`src/rtl/ddr_pkg.sv`:
```
// Shared types, default sizes and helpers for the DDR beat packer.
package ddr_pkg;

    localparam int N_DEF     = 8;
    localparam int BEATS_DEF = 4;
    localparam int BEAT_W    = 2 * N_DEF;
    localparam int CNT_W     = $clog2(BEATS_DEF);

    typedef enum logic {
        IDLE,
        PACK
    } state_t;

    // Mask with the low n bits set; used for the valid-beat keep field.
    function automatic logic [31:0] keep_mask(input int unsigned n);
        return (32'd1 << n) - 32'd1;
    endfunction

endpackage

```
`src/rtl/ddr_beat_packer_if.sv`:
```
// Beat-pair input and packed-word output bus of the DDR beat packer.
// The out_parity wire exists only when DDR_PACKER_PARITY_EN is defined.
interface ddr_beat_packer_if
    import ddr_pkg::*;
#(
    parameter int N     = N_DEF,
    parameter int BEATS = BEATS_DEF
);
    logic                   in_valid;
    logic                   in_sof;
    logic                   in_eof;
    logic [N-1:0]           q_rise;
    logic [N-1:0]           q_fall;
    logic                   out_ready;
    logic                   out_valid;
    logic [2*N*BEATS-1:0]   out_data;
    logic                   out_last;
    logic [BEATS-1:0]       out_keep;
`ifdef DDR_PACKER_PARITY_EN
    logic [BEATS-1:0]       out_parity;
`endif

    modport master (
        output in_valid, in_sof, in_eof, q_rise, q_fall, out_ready,
`ifdef DDR_PACKER_PARITY_EN
        input  out_parity,
`endif
        input  out_valid, out_data, out_last, out_keep
    );

    modport slave (
        input  in_valid, in_sof, in_eof, q_rise, q_fall, out_ready,
`ifdef DDR_PACKER_PARITY_EN
        output out_parity,
`endif
        output out_valid, out_data, out_last, out_keep
    );

endinterface

```
`src/rtl/ddr_out_fifo2.sv`:
```
// Two-entry valid/ready queue; a push while full is accepted only if a pop frees a slot.
module ddr_out_fifo2 #(
    parameter int W = 8
) (
    input  logic         clk,
    input  logic         rst_n,
    input  logic         push,
    input  logic [W-1:0] push_data,
    input  logic         pop,
    output logic [W-1:0] head_data,
    output logic         full,
    output logic         empty
);
    logic [W-1:0] mem [2];
    logic         wr_ptr;
    logic         rd_ptr;
    logic [1:0]   count;
    logic         wr_en;
    logic         rd_en;

    assign rd_en = pop && !empty;
    assign wr_en = push && (!full || rd_en);

    always_ff @(posedge clk) begin
        if (!rst_n) begin
            mem[0] <= '0;
            mem[1] <= '0;
            wr_ptr <= 1'b0;
            rd_ptr <= 1'b0;
            count  <= 2'd0;
        end else begin
            if (wr_en) begin
                mem[wr_ptr] <= push_data;
                wr_ptr      <= ~wr_ptr;
            end
            if (rd_en) begin
                rd_ptr <= ~rd_ptr;
            end
            count <= count + 2'(wr_en) - 2'(rd_en);
        end
    end

    assign head_data = mem[rd_ptr];
    assign full      = (count == 2'd2);
    assign empty     = (count == 2'd0);

endmodule

```
`src/rtl/ddr_beat_packer.sv`:
```
// Packs BEATS {q_rise,q_fall} pairs into one framed word behind a 2-entry output queue.
// Optional per-beat parity output is enabled by defining DDR_PACKER_PARITY_EN.
module ddr_beat_packer
    import ddr_pkg::*;
#(
    parameter int N     = N_DEF,
    parameter int BEATS = BEATS_DEF
) (
    input  logic              clk,
    input  logic              rst_n,
    ddr_beat_packer_if.slave  bus,
    input  logic              clr_ovf,
    output logic              overflow,
    output logic              sof_err
);
    localparam int BW = 2 * N;
    localparam int WW = BW * BEATS;
    localparam int CW = $clog2(BEATS);
`ifdef DDR_PACKER_PARITY_EN
    localparam int PW = WW + 2 * BEATS + 1;
`else
    localparam int PW = WW + BEATS + 1;
`endif

    state_t          state;
    state_t          next_state;
    logic [CW-1:0]   cnt;
    logic [CW-1:0]   wr_idx;
    logic [CW:0]     fill;
    logic [WW-1:0]   acc;
    logic [WW-1:0]   word;
    logic [BW-1:0]   beat;
    logic            accept;
    logic            push;
    logic            push_last;
    logic            sof_err_d;
    logic [BEATS-1:0] push_keep;
    logic [PW-1:0]   push_payload;
    logic [PW-1:0]   head_payload;
    logic            full;
    logic            empty;
    logic            pop;
    logic            drop;

    assign beat = {bus.q_rise, bus.q_fall};

    always_ff @(posedge clk) begin
        if (!rst_n) begin
            state <= IDLE;
        end else begin
            state <= next_state;
        end
    end

    // Any eof closes the frame; sof+eof in one beat never leaves IDLE.
    always_comb begin
        next_state = state;
        case (state)
            IDLE: if (bus.in_valid && bus.in_sof && !bus.in_eof) next_state = PACK;
            PACK: if (bus.in_valid && bus.in_eof)                next_state = IDLE;
            default: next_state = IDLE;
        endcase
    end

    // A sof always restarts from an all-zero word, so padded beats stay zero.
    always_comb begin
        accept    = bus.in_valid && (state == PACK || bus.in_sof);
        wr_idx    = (state == PACK && !bus.in_sof) ? cnt : '0;
        word      = bus.in_sof ? '0 : acc;
        word[int'(wr_idx)*BW +: BW] = beat;
        fill      = {1'b0, wr_idx} + {{CW{1'b0}}, 1'b1};
        push      = accept && (bus.in_eof || wr_idx == CW'(BEATS - 1));
        push_keep = BEATS'(keep_mask(32'(fill)));
        push_last = bus.in_eof;
        sof_err_d = bus.in_valid && bus.in_sof && state == PACK;
    end

    always_ff @(posedge clk) begin
        if (!rst_n) begin
            cnt      <= '0;
            acc      <= '0;
            sof_err  <= 1'b0;
            overflow <= 1'b0;
        end else begin
            if (accept) begin
                cnt <= push ? '0 : wr_idx + 1'b1;
                acc <= push ? '0 : word;
            end
            sof_err <= sof_err_d;
            if (drop) begin
                overflow <= 1'b1;
            end else if (clr_ovf) begin
                overflow <= 1'b0;
            end
        end
    end

`ifdef DDR_PACKER_PARITY_EN
    logic [BEATS-1:0] push_par;

    always_comb begin
        push_par = '0;
        for (int k = 0; k < BEATS; k++) begin
            push_par[k] = ^word[k*BW +: BW];
        end
    end

    assign push_payload   = {push_par, push_last, push_keep, word};
    assign bus.out_parity = head_payload[WW+BEATS+1 +: BEATS];
`else
    assign push_payload   = {push_last, push_keep, word};
`endif

    assign pop  = bus.out_valid && bus.out_ready;
    assign drop = push && full && !pop;

    ddr_out_fifo2 #(.W(PW)) u_fifo (
        .clk       (clk),
        .rst_n     (rst_n),
        .push      (push),
        .push_data (push_payload),
        .pop       (pop),
        .head_data (head_payload),
        .full      (full),
        .empty     (empty)
    );

    assign bus.out_valid = !empty;
    assign bus.out_data  = head_payload[WW-1:0];
    assign bus.out_keep  = head_payload[WW +: BEATS];
    assign bus.out_last  = head_payload[WW+BEATS];

endmodule
```
`src/flat_wrapper.sv`:
```
// flat-port wrapper written by rule: the top's interface ports become plain ports
module ddr_beat_packer_flat import ddr_pkg::*;
#(
    parameter int N     = N_DEF,
    parameter int BEATS = BEATS_DEF
)
  (clk, rst_n, clr_ovf, overflow, sof_err, bus_in_valid, bus_in_sof, bus_in_eof, bus_q_rise, bus_q_fall, bus_out_ready, bus_out_valid, bus_out_data, bus_out_last, bus_out_keep);
  ddr_beat_packer_if #(.N(N), .BEATS(BEATS)) bus_i ();
  input  logic clk;
  input  logic rst_n;
  input  logic clr_ovf;
  output logic overflow;
  output logic sof_err;
  input wire logic [$bits(bus_i.in_valid)-1:0] bus_in_valid;
  input wire logic [$bits(bus_i.in_sof)-1:0] bus_in_sof;
  input wire logic [$bits(bus_i.in_eof)-1:0] bus_in_eof;
  input wire logic [$bits(bus_i.q_rise)-1:0] bus_q_rise;
  input wire logic [$bits(bus_i.q_fall)-1:0] bus_q_fall;
  input wire logic [$bits(bus_i.out_ready)-1:0] bus_out_ready;
  output wire logic [$bits(bus_i.out_valid)-1:0] bus_out_valid;
  output wire logic [$bits(bus_i.out_data)-1:0] bus_out_data;
  output wire logic [$bits(bus_i.out_last)-1:0] bus_out_last;
  output wire logic [$bits(bus_i.out_keep)-1:0] bus_out_keep;
  assign bus_i.in_valid = bus_in_valid;
  assign bus_i.in_sof = bus_in_sof;
  assign bus_i.in_eof = bus_in_eof;
  assign bus_i.q_rise = bus_q_rise;
  assign bus_i.q_fall = bus_q_fall;
  assign bus_i.out_ready = bus_out_ready;
  assign bus_out_valid = bus_i.out_valid;
  assign bus_out_data = bus_i.out_data;
  assign bus_out_last = bus_i.out_last;
  assign bus_out_keep = bus_i.out_keep;
  ddr_beat_packer #(.N(N), .BEATS(BEATS)) u_core (.clk(clk), .rst_n(rst_n), .bus(bus_i), .clr_ovf(clr_ovf), .overflow(overflow), .sof_err(sof_err));
endmodule
```
`config.mk`:
```
export PLATFORM = asap7
export DESIGN_NAME = ddr_beat_packer_flat
export DESIGN_NICKNAME = d
export VERILOG_FILES = /design/src/rtl/ddr_pkg.sv /design/src/rtl/ddr_beat_packer_if.sv /design/src/rtl/ddr_out_fifo2.sv /design/src/rtl/ddr_beat_packer.sv /design/src/flat_wrapper.sv
export SDC_FILE = /design/constraint.sdc
export NUM_CORES = 1
export LEC_CHECK = 0
export BUFFER_PORTS_ARGS = -buffer_cell BUFx2_ASAP7_75t_R
export CAP_MARGIN = 10
export CORE_MARGIN = 2
export CORE_UTILIZATION = 49
export CORNER = TC
export CTS_BUF_LIST = BUFx4_ASAP7_75t_R BUFx8_ASAP7_75t_R
export DETAILED_ROUTE_END_ITERATION = 7
export PLACE_DENSITY = 0.78
export SYNTH_ARGS = -nofsm -noshare
export SYNTH_HDL_FRONTEND = slang
export SYNTH_SLANG_ARGS = --single-unit
export TNS_END_PERCENT = 5
```
`constraint.sdc`:
```
# times in ps, capacitances in fF
create_clock -name clk -period 390 [get_ports clk]
set_input_delay 19.5 -clock clk [delete_from_list [all_inputs] [get_ports clk]]
set_output_delay 19.5 -clock clk [all_outputs]
set_load 0.5 [all_outputs]
```
==> results of run 1 <==
-- stage by stage --
step / instances / utilization [%] / hold slack [ps] / setup slack, ps
2_1_floorplan: 1232 / - / 23.07 / 111.4
3_3_place_gp: 1371 / 50.74 / 46.50 / 59.03
3_5_place_dp: 1371 / 50.74 / 47.43 / 55.76
4_1_cts: 1489 / 54.27 / 1.875 / 35.91
5_1_grt: 1489 / 54.29 / 0.9992 / 19.80
6_report: 1489 / 54.29 / 2.198 / 27.15
-- layout by cell type (no fill, tap or decap), types with 4 or more instances in the layout --
| cell type | n |
|---|---|
| INVx2 | 4 |
| AO21x1 | 85 |
| INVx1 | 128 |
| OA21x2 | 141 |
| BUFx4 | 18 |
| BUFx2 | 164 |
| BUFx3 | 19 |
| BUFx6f | 10 |
| OAI21x1 | 37 |
| OR3x1 | 4 |
| OR4x1 | 4 |
| AND2x2 | 83 |
| OA211x2 | 19 |
| OAI22x1 | 116 |
| AOI21x1 | 17 |
| NOR3x1 | 19 |
| OR2x2 | 17 |
| NAND2x1 | 75 |
| NOR2x1 | 37 |
| DFFHQNx1 | 211 |
| OA31x2 | 65 |
| AO22x1 | 33 |
| BUFx8 | 26 |
| AND3x1 | 7 |
-- per-layer routing --
layer | vias up | part of all wire (%) | global-route usage, %
M5 | 0 | 2.6 | 1.503
M4 | 97 | 12 | 2.113
M7 | - | 0 | 0
M1 | 4472 | - | -
M3 | 726 | 49 | 18.37
M2 | 6451 | 36 | 20.46
M6 | 0 | 0 | 0
-- worst max-delay path by stage --
| stage | slack [ps] | cells past startpoint | start | end |
|---|---|---|---|---|
| floorplan | 111 | 7 | u_core.cnt[1] | u_core.u_fifo.mem[0][60] |
| global placement | 59 | 6 | u_core.cnt[0] | u_core.u_fifo.mem[0][25] |
| detailed placement | 56 | 6 | u_core.cnt[0] | u_core.u_fifo.mem[0][29] |
| CTS | 36 | 4 | flip-flop | bus_out_data[44] |
| global route | 20 | 4 | flip-flop | bus_out_data[30] |
| finish | 27 | 4 | flip-flop | bus_out_data[34] |
-- sequential cells by signal, summed over array words and instances (netlist names), named ones only --
register / flops
u_core.sof_err: 1
u_core.cnt: 2
u_core.u_fifo.count: 2
u_core.u_fifo.mem: 138
u_core.u_fifo.wr_ptr: 1
u_core.state: 1
u_core.overflow: 1
u_core.acc: 64
u_core.u_fifo.rd_ptr: 1
-- power by group through the flow --
stage | registers [µW] | logic (µW) | clock network, µW
2_1_floorplan | 679 | 102 | 0
3_3_place_gp | 681 | 127 | 0
3_5_place_dp | 681 | 128 | 0
4_1_cts | 660 | 141 | 540
5_1_grt | 659 | 147 | 562
6_report | 660 | 140 | 540
-- logic make-up after synthesis --
logic type      synth area share [%]
simple gates                   13.93
flops                          36.75
xor+xnor                     0.09535
buf+inv                        9.509
compound gates                 39.71
-- worst min-delay path, cell delays in order --
cell    delay, ps
BUFx2          15
BUFx2          30
OA21x2         29
AO21x1         19
-- what timing repair did --
action | 4_1_cts | 5_1_grt
resized for setup | 0 | 1
hold buffers | 70 | 0
endpoints found under the setup margin | 0 | 23
endpoints found under the hold margin | 177 | 0
setup buffers | 0 | 0
-- final cells by class --
| cell class | count | area, µm² | share of cell area [%] |
|---|---|---|---|
| Multi-Input combinational cell | 770 | 90.45 | 49.14 |
| Sequential cell | 212 | 61.85 | 33.60 |
| Timing Repair Buffer | 194 | 15.28 | 8.300 |
| Clock buffer | 44 | 6.386 | 3.469 |
| Inverter | 129 | 5.657 | 3.073 |
| Tap cell | 136 | 3.966 | 2.154 |
| Clock inverter | 4 | 0.4957 | 0.2693 |
==> impl_results.md, run 1 <==
* Final slew viol count at 0
* Dpl cell area at 172.0 µm²
* Internal at 1016 µW
* Mean routed wirelength per cell at 2.578 µm
* Maximum capacitance violations at 0
* Nets at 1,356
* Clock network power share at 40.3%
* Most frequent cells after synthesis: DFFHQNx1, OA21x2, INVx1, OAI22x1, AO21x1
* Area contributors post-synth: DFFHQNx1, OAI22x1, OA21x2
* DR WL M3 at 1887 µm
* Mapped Cells at 1,232
* Sw power at 323.4 µW
* Vias in the first global route at 10,610
* Crit-path cells: BUFx10 -> NAND2x1 -> OA21x2 -> BUFx2
* Startpoint Class: flip-flop
* Leak at 0.1757 µW
* Top-area cell type share of the netlist area at 36.75%
* Port bufs at 94
* Clock Tree Buf Depth at 3
* ANT nets after route at 0
* Synthesis-to-layout area growth at 9.449%
* Die height at ~23 µm
* Fin crit period at 362.9 ps
* Seq/Total Area, Yosys at 36.75%
* CP Max Fanout at around 140
* Mapped Nets at between 1,000 and 1,500
* Clock Sinks at 212
* Register-to-Register Path Depth at 6
* Number of library cell types mapped by synthesis at 33
* Worst r2r src: u_core.cnt[0]
* DRC viols at 0
* Total CTS buffers at 26
* Die W at 22.53 µm
* CTS tree: done
* Fillers at 1,663
* Row cnt at 68
* Setup TNS at 0 ps
* Max frequency at 2756 MHz
* Starting density of the core at roughly half
* Setup Viol. Count Final at 0
* Hold_sp: bus_q_fall[4]
* Clock Latency Late Sink at ~100 ps
* Min-delay worst type: in -> reg
* Pwr Total at 1340 µW
* CTS H-tree lvls at 1
* Syn Area/Cell at approximately 0.14 µm²
* Buffers and inverters on the worst path at 2
* Hold-critical path endpoint: u_core.u_fifo.mem[1][20]
* Crit end category: output port
* Routed via count at 11,750
* Flop pwr share at just under 50%
* Unrepaired setup endpoints after global routing: no
* Post-Syn Area at 168.2 µm²
* Count leader, synth: DFFHQNx1
* Total GRT Usage at 8.809%
* WL final at 3839 µm
* Yosys reg bits at 212
* Layout cell share with drive strength beyond 1 at 42.42%
* Core footprint at ~340 µm²
* # diodes at 0
* Status: finished, final reports clean
* Final clock period utilization by the worst path at between 90 and 100%
* Wl on M2 at around 1400 µm
* GPL Wtd Cong at 0.5473
* Drt via density at 7.889
* CTS Root Cell: BUFx4
* Synth Flop Type: DFFHQNx1
* CTS clk-pin slew, worst paths at ~16 ps
* Fraction of registers with async set/reset at 0%
* Max incr delay on CP at slightly below 70 ps
* Area leader, netlist: DFFHQNx1
* Largest net degree at the start of global routing at around 140
* Critical path type: reg -> out
* Cell family with most CP delay: buffers and inverters
* Final hold viol count at 0
* Req. time, crit path at approximately 370 ps
* First-pass iteration count of the detailed router at 4
* Sw frac at 24.14%
* Cell area after layout at 184.1 µm²
* Global-route wire length before repair at between 5000 and 6000 µm
* Initial DRC count at 238
* R2R setup slack at about 34 ps
* Dpl hpwl at 2298 µm
* Reg-to-Reg End: u_core.u_fifo.mem[0][45]
* Ys Warns at 1
* Worst Skew at 6.475 ps
* Arr. time, crit path at 343 ps
* Pwr Density at between 7000 and 8000 nW/µm²
* Power share of the combinational group at 10.5%
* Die ar. at about 510 µm²
* Grt ovf at 0
* IO Count at between 90 and 100
* M4 wire len at around 460 µm
* Hold Path Cell Cnt at 4
* Max stage delay cell, worst path: DFFHQNx3
* Peak supply drop at about 2.4 mV
* Worst-Margin Slew at 202.8 ps
* Rel. slew slack at 36.62%
Note: power is estimated with default switching activity, not from simulation.
==> run 2, diff against run 1 <==
--- a/config.mk
+++ b/config.mk
@@ -5,6 +5,7 @@
 export SDC_FILE = /design/constraint.sdc
 export NUM_CORES = 1
 export LEC_CHECK = 0
+export ABC_AREA = 1
 export BUFFER_PORTS_ARGS = -buffer_cell BUFx2_ASAP7_75t_R
 export CAP_MARGIN = 10
 export CORE_MARGIN = 2
==> impl_results.md, run 2 <==
* CTS clk-pin slew, worst paths at 15 ps (was 16 ps)
* Max frequency at 2791 MHz (was 2756 MHz)
* Total CTS buffers at 26 (unchanged)
* Mean routed wirelength per cell at 2.088 µm (was 2.578 µm)
* Final clock period utilization by the worst path at 91.87% (was 93.04%)
* Number of library cell types mapped by synthesis at 26 (was 33)
* Leak at 0.1623 µW (was 0.1757 µW)
* Sw frac at 24.79% (was 24.14%)
* Worst slack, placed at 56.53 ps (was 55.76 ps)
* Worst Skew at 7.253 ps (was 6.475 ps)
* Starting density of the core at 49.66% (was 49.60%)
* GPL Wtd Cong at 0.5454 (was 0.5473)
* DRC viols at 0 (unchanged)
* Layout cell share with drive strength beyond 1 at 28.89% (was 42.42%)
* Final slew viol count at 0 (unchanged)
* Fin crit period at 358.3 ps (was 362.9 ps)
* Maximum capacitance violations at 0 (unchanged)
* Synthesis-to-layout area growth at 13.01% (was 9.449%)
* Die ar. at 460.1 µm² (was 507.5 µm²)
* Req. time, crit path at 371 ps (about the same)
* Post-synthesis adder-cell area fraction at 0% (unchanged)
* WL final at 3116 µm (was 3839 µm)
* # diodes at 0 (unchanged)
* Internal at 991.3 µW (was 1016 µW)
* Fraction of synthesized cell area in xor and xnor cells at 0.1075% (was 0.09535%)
* Flop pwr share at 50.6% (was 49.2%)
* Rel. slew slack at 31.06% (was 36.62%)
* DP Cell Count at 1,369 (was 1,371)
* Setup Viol. Count Final at 0 (unchanged)
* Syn Area/Cell at 0.1239 µm² (was 0.1365 µm²)
* Global-route wire length before repair at 4912 µm (was 5802 µm)
* Die height at 21.45 µm (was 22.53 µm)
* Status: finished, final reports clean (unchanged)
* IO Count at 95 (unchanged)
* Nets at 1,373 (was 1,356)
* Most frequent cells after synthesis: DFFHQNx1, NOR2x1, INVx1, NAND2x1 (was DFFHQNx1, OA21x2, INVx1, OAI22x1, AO21x1)
* CTS Root Cell: BUFx4 (unchanged)
* Die W at 21.45 µm (was 22.53 µm)
* Ys Warns at 1 (unchanged)
* Number of post-CTS setup repair buffers at 0 (unchanged)
* Top-area cell type share of the netlist area at 41.43% (was 36.75%)
* Mapped Cells at 1,204 (was 1,232)
* Area contributors post-synth: DFFHQNx1, NOR2x1, OAI22x1 (was DFFHQNx1, OAI22x1, OA21x2)
* Dpl cell area at 156.6 µm² (was 172.0 µm²)
* Largest family of logic cells by synthesized area: simple AND/OR/NAND/NOR gates (was compound AO/OA/AOI/OAI gates)
* Min-delay worst type: in -> reg (unchanged)
* Synth Flop Type: DFFHQNx1 (unchanged)
* Drt via density at 6.898 (was 7.889)
* Clock Latency Late Sink at 97 ps (was 98 ps)
* Resize count post-CTS at 0 (unchanged)
* Top flop regs: u_core.u_fifo.mem x138, u_core.acc x64 (unchanged)
* Commonest cells after routing, fill and taps aside: DFFHQNx1, NOR2x1, BUFx2, INVx1, NAND2x1 (was DFFHQNx1, BUFx2, OA21x2, INVx1, OAI22x1)
* Setup TNS at 0 ps (unchanged)
* Compound-Gate Fraction of Synth Area at 24.10% (was 39.71%)
* Core footprint at 300.5 µm² (was 339.1 µm²)
* Startpoint Class: flip-flop (unchanged)
* Top reg by flops: u_core.u_fifo.mem (unchanged)
* Worst-Margin Slew at 220.6 ps (was 202.8 ps)
* Critical path type: reg -> out (unchanged)
* Crit end category: output port (unchanged)
* ANT nets after route at 0 (unchanged)
* Yosys reg bits at 212 (unchanged)
* Peak supply drop at 2.217 mV (was 2.422 mV)
* Initial DRC count at 178 (was 238)
* Pwr Density at 7818 nW/µm² (was 7278 nW/µm²)
* CTS tree: done (unchanged)
* First-pass iteration count of the detailed router at 4 (unchanged)
* Power share of the combinational group at 10.9% (was 10.5%)
* Vias in the first global route at 9,745 (was 10,610)
* Row cnt at 64 (was 68)
* Clock network power share at 38.5% (was 40.3%)
* Simple-gate share of the synthesized area at 25.05% (was 13.93%)
* Total GRT Usage at 8.065% (was 8.809%)
* R2R setup slack at 49 ps (was 34 ps)
* Setup ws final at 31.69 ps (was 27.15 ps)
* Max reg flops at 138 (unchanged)
* Count leader, synth: DFFHQNx1 (unchanged)
* Post-Syn Area at 149.2 µm² (was 168.2 µm²)
* Fillers at 1,576 (was 1,663)
* Dpl hpwl at 2100 µm (was 2298 µm)
* Post-Layout Cell Count at 1,492 (was 1,489)
* CP Max Fanout at 60 (was 138)
* Port bufs at 94 (unchanged)
* Unrepaired setup endpoints after global routing: no (unchanged)
* Fraction of registers with async set/reset at 0% (unchanged)
* Grt ovf at 0 (unchanged)
* CTS H-tree lvls at 1 (unchanged)
* Routed via count at 10,290 (was 11,750)
* Arr. time, crit path at 339 ps (was 343 ps)
* Final core occ at 56.11% (was 54.29%)
* Largest net degree at the start of global routing at 70 (was 139)
* Sw power at 326.8 µW (was 323.4 µW)
* Cell area after layout at 168.6 µm² (was 184.1 µm²)
* Clock Sinks at 212 (unchanged)
* Most common cell after layout, fill and taps aside: DFFHQNx1 (unchanged)
* Clock Tree Buf Depth at 3 (unchanged)
* Mapped Nets at 1,227 (was 1,255)
* Final hold viol count at 0 (unchanged)
* Seq/Total Area, Yosys at 41.43% (was 36.75%)
* Area leader, netlist: DFFHQNx1 (unchanged)
-- run 2: changes by cell type in the layout (fill, tap and decap cells not counted), moves of 32 or more --
| cell | previous run | this run |
|---|---|---|
| AND3x1 | 7 | 67 |
| INVx1 | 128 | 163 |
| NOR2x1 | 37 | 202 |
| AO22x1 | 33 | 1 |
| OA21x2 | 141 | 70 |
| OAI21x1 | 37 | 70 |
| OA31x2 | 65 | 0 |
| OAI22x1 | 116 | 68 |
-- run 2: worst max-delay path, cell delays in order, from the launching register on --
cell      delay, ps
DFFHQNx3         98
BUFx24           45
NOR2x1           21
AO21x1           20
BUFx2            19
-- run 2: per-layer routing --
metal	up-vias	GRT usage (%)	wire (µm)
M1	4127	-	-
M2	5572	17.42	1140
M5	0	1.719	97
M4	98	1.992	281
M7	-	0	0
M3	495	17.67	1597
M6	0	0	0
-- run 2: per-stage QoR --
stage               hold slack (ps)  total power (µW)
finish                        2.807              1318
global route                  1.173              1347
floorplan                     34.71             793.0
CTS                          0.1342              1322
detailed placement            53.46             818.5
global placement              52.76             817.5
-- run 2: cells by family (layout without fill, tap and decap cells) --
kind of cell,Yosys count,after routing
compound gates,318,318
buf+inv,252,412
xor+xnor,1,1
simple gates,421,421
flops,212,212
-- run 2: final timing paths --
kind | from | cells after the start | to
setup reg to reg | u_core.state | 8 | u_core.u_fifo.mem[1][32]
hold reg to reg | u_core.u_fifo.mem[1][4] | 1 | u_core.u_fifo.mem[1][4]
setup / recovery | flip-flop | 4 | bus_out_data[32]
hold / removal | bus_q_fall[1] | 5 | u_core.u_fifo.mem[0][1]
-- run 2: final cells by class --
type / count / area [µm²] / share of cell area [%]
timing repair buffer: 201 / 15.91 / 9.434
clock inverter: 4 / 0.2770 / 0.1643
tap: 128 / 3.732 / 2.214
multi-input combinational: 740 / 73.48 / 43.58
sequential: 212 / 61.85 / 36.68
inverter: 169 / 7.509 / 4.453
clock buffer: 38 / 5.847 / 3.468
-- run 2: power groups by stage --
| stage | logic, µW | registers [µW] | clock network (µW) |
|---|---|---|---|
| final | 143 | 668 | 507 |
| after global routing | 150 | 667 | 530 |
| after CTS | 144 | 668 | 511 |
| after detailed placement | 130 | 688 | 0 |
| after global placement | 129 | 688 | 0 |
| after floorplan | 109 | 684 | 0 |
-- run 2: repair_timing --
| item | in CTS | in global routing |
|---|---|---|
| hold endpoints to repair | 168 | 0 |
| endpoints found under the setup margin | 0 | 0 |
| hold buffers | 81 | 0 |
==> run 3, diff against run 2 <==
--- a/config.mk
+++ b/config.mk
@@ -8,7 +8,7 @@
 export ABC_AREA = 1
 export BUFFER_PORTS_ARGS = -buffer_cell BUFx2_ASAP7_75t_R
 export CAP_MARGIN = 10
-export CORE_MARGIN = 2
+export CORE_MARGIN = 1.2
 export CORE_UTILIZATION = 49
 export CORNER = TC
 export CTS_BUF_LIST = BUFx4_ASAP7_75t_R BUFx8_ASAP7_75t_R
==> impl_results.md, run 3 (synthesized netlist as in run 2, its figures left out) <==
* Worst Skew at 7.730 ps (was 7.253 ps)
* M4 wire len at 278 µm (was 281 µm)
* Port bufs at 94 (unchanged)
* Min-delay worst type: in -> reg (unchanged)
* Flop pwr share at 49.5% (was 50.6%)
* Critical path type: reg -> out (unchanged)
* Final slew viol count at 0 (unchanged)
* Final core occ at 56.06% (was 56.11%)
* Clock Tree Buf Depth at 3 (unchanged)
* Nets at 1,367 (was 1,373)
* Reg-to-Reg End: u_core.u_fifo.mem[1][32] (unchanged)
* Total GRT Usage at 9.119% (was 8.065%)
* Row cnt at 64 (unchanged)
* IO Count at 95 (unchanged)
* Rel. slew slack at 30.56% (was 31.06%)
* Top reg by flops: u_core.u_fifo.mem (unchanged)
* Global-route wire length before repair at 4731 µm (was 4912 µm)
* CTS clk-pin slew, worst paths at 16 ps (was 15 ps)
* First-pass iteration count of the detailed router at 6 (was 4)
* Setup TNS at 0 ps (unchanged)
* Grt ovf at 0 (unchanged)
* Initial DRC count at 194 (was 178)
* Sw power at 329.9 µW (was 326.8 µW)
* Sw frac at 24.55% (was 24.79%)
* Status: finished, final reports clean (unchanged)
* Dpl hpwl at 1918 µm (was 2100 µm)
* Register-to-Register Path Depth at 8 (unchanged)
* Total CTS buffers at 26 (unchanged)
* WL final at 2952 µm (was 3116 µm)
* DRC viols at 0 (unchanged)
* ANT nets after route at 0 (unchanged)
* Commonest cells after routing, fill and taps aside: DFFHQNx1, NOR2x1, BUFx2, INVx1, NAND2x1 (unchanged)
* Internal at 1014 µW (was 991.3 µW)
* CTS H-tree lvls at 1 (unchanged)
* Startpoint Class: flip-flop (unchanged)
* Most common cell after layout, fill and taps aside: DFFHQNx1 (unchanged)
* CP Max Fanout at 68 (was 60)
* Number of post-CTS setup repair buffers at 0 (unchanged)
* Hold-critical path endpoint: u_core.u_fifo.mem[0][8] (was u_core.u_fifo.mem[0][1])
* Worst slack, placed at 56.93 ps (was 56.53 ps)
* Setup Viol. Count Final at 0 (unchanged)
* Req. time, crit path at 371 ps (about the same)
* Pwr Total at 1344 µW (was 1318 µW)
* # diodes at 0 (unchanged)
* Synthesis-to-layout area growth at 12.90% (was 13.01%)
* Max reg flops at 138 (unchanged)
* Wl on M2 at 1102 µm (was 1140 µm)
* GPL Wtd Cong at 0.5493 (was 0.5454)
* Setup ws final at 35.14 ps (was 31.69 ps)
* Peak supply drop at 2.490 mV (was 2.217 mV)
* Final clock period utilization by the worst path at 90.99% (was 91.87%)
* Clock Sinks at 212 (unchanged)
* Pwr Density at 7979 nW/µm² (was 7818 nW/µm²)
* Unrepaired setup endpoints after global routing: no (unchanged)
* Maximum capacitance violations at 0 (unchanged)
* Die W at 19.85 µm (was 21.45 µm)
* Hold Path Cell Cnt at 5 (unchanged)
* Core footprint at 300.5 µm² (unchanged)
* Worst-Margin Slew at 222.2 ps (was 220.6 ps)
* CTS tree: done (unchanged)
* CTS Root Cell: BUFx4 (unchanged)
* Post-CTS Hold Fix Bufs at 79 (was 81)
* Fin crit period at 354.9 ps (was 358.3 ps)
* Top flop regs: u_core.u_fifo.mem x138, u_core.acc x64 (unchanged)
* Routed via count at 10,290 (about the same)
* Worst r2r src: u_core.state (unchanged)
* Crit end category: output port (unchanged)
* Starting density of the core at 49.66% (unchanged)
* Mean routed wirelength per cell at 1.983 µm (was 2.088 µm)
* Vias in the first global route at 9,713 (was 9,745)
* Largest net degree at the start of global routing at 71 (was 70)
* DR WL M3 at 1488 µm (was 1597 µm)
* Power share of the combinational group at 10.3% (was 10.9%)
* Hold_sp: bus_q_rise[0] (was bus_q_fall[1])
* Resize count post-CTS at 0 (unchanged)
* Drt via density at 6.910 (was 6.898)
* Clock Latency Late Sink at 99 ps (was 97 ps)
* R2R setup slack at 50 ps (was 49 ps)
* Die height at 19.85 µm (was 21.45 µm)
* Leak at 0.1621 µW (was 0.1623 µW)
* Die ar. at 394.0 µm² (was 460.1 µm²)
* Max frequency at 2818 MHz (was 2791 MHz)
* Arr. time, crit path at 335 ps (was 339 ps)
* Layout cell share with drive strength beyond 1 at 28.73% (was 28.89%)
* DP Cell Count at 1,364 (was 1,369)
* Final hold viol count at 0 (unchanged)
* Clock network power share at 40.2% (was 38.5%)
* Post-Layout Cell Count at 1,489 (was 1,492)
-- run 3: per-stage QoR --
step                      hold WS [ps]  instance area (µm²)
final                           0.4677                168.4
after global routing            0.1683                168.4
after CTS                      0.07438                168.4
after detailed placement         53.34                156.0
after global placement           52.86                156.0
after floorplan                  34.71                149.2
-- run 3: layout make-up --
| type | instances | area (µm²) |
|---|---|---|
| fill | 1494 | 132.0 |
| multi-input combinational | 740 | 73.48 |
| sequential | 212 | 61.85 |
| timing repair buffer | 195 | 15.22 |
| inverter | 169 | 7.509 |
| clock buffer | 43 | 6.503 |
| tap | 128 | 3.732 |
| clock inverter | 2 | 0.1458 |
-- run 3: worst max-delay path, cell delays in order, from the launching register on --
cell,delay (ps)
DFFHQNx3,67
BUFx6f,39
NOR2x1,28
AO21x1,29
BUFx2,21
-- run 3: how the worst max path moves through the flow --
| stage | end | slack (ps) | cells past startpoint |
|---|---|---|---|
| 2_1_floorplan | u_core.u_fifo.mem[0][65] | 82 | 10 |
| 3_3_place_gp | u_core.acc[12] | 60 | 8 |
| 3_5_place_dp | u_core.acc[13] | 57 | 8 |
| 4_1_cts | bus_out_data[26] | 53 | 4 |
| 5_1_grt | bus_out_data[26] | 21 | 4 |
| 6_report | bus_out_data[42] | 35 | 4 |
-- run 3: per-layer routing --
metal	part of all wire (%)	GRT usage, %
M7	0	0
M6	0	0
M5	2.7	1.743
M4	9.4	1.851
M3	50	19.28
M2	37	21.19
-- run 3: power by group through the flow --
stage	logic (µW)	registers [µW]	clock network, µW
CTS	139	665	541
floorplan	109	684	0
global placement	125	685	0
finish	139	665	541
detailed placement	126	686	0
global route	145	664	564
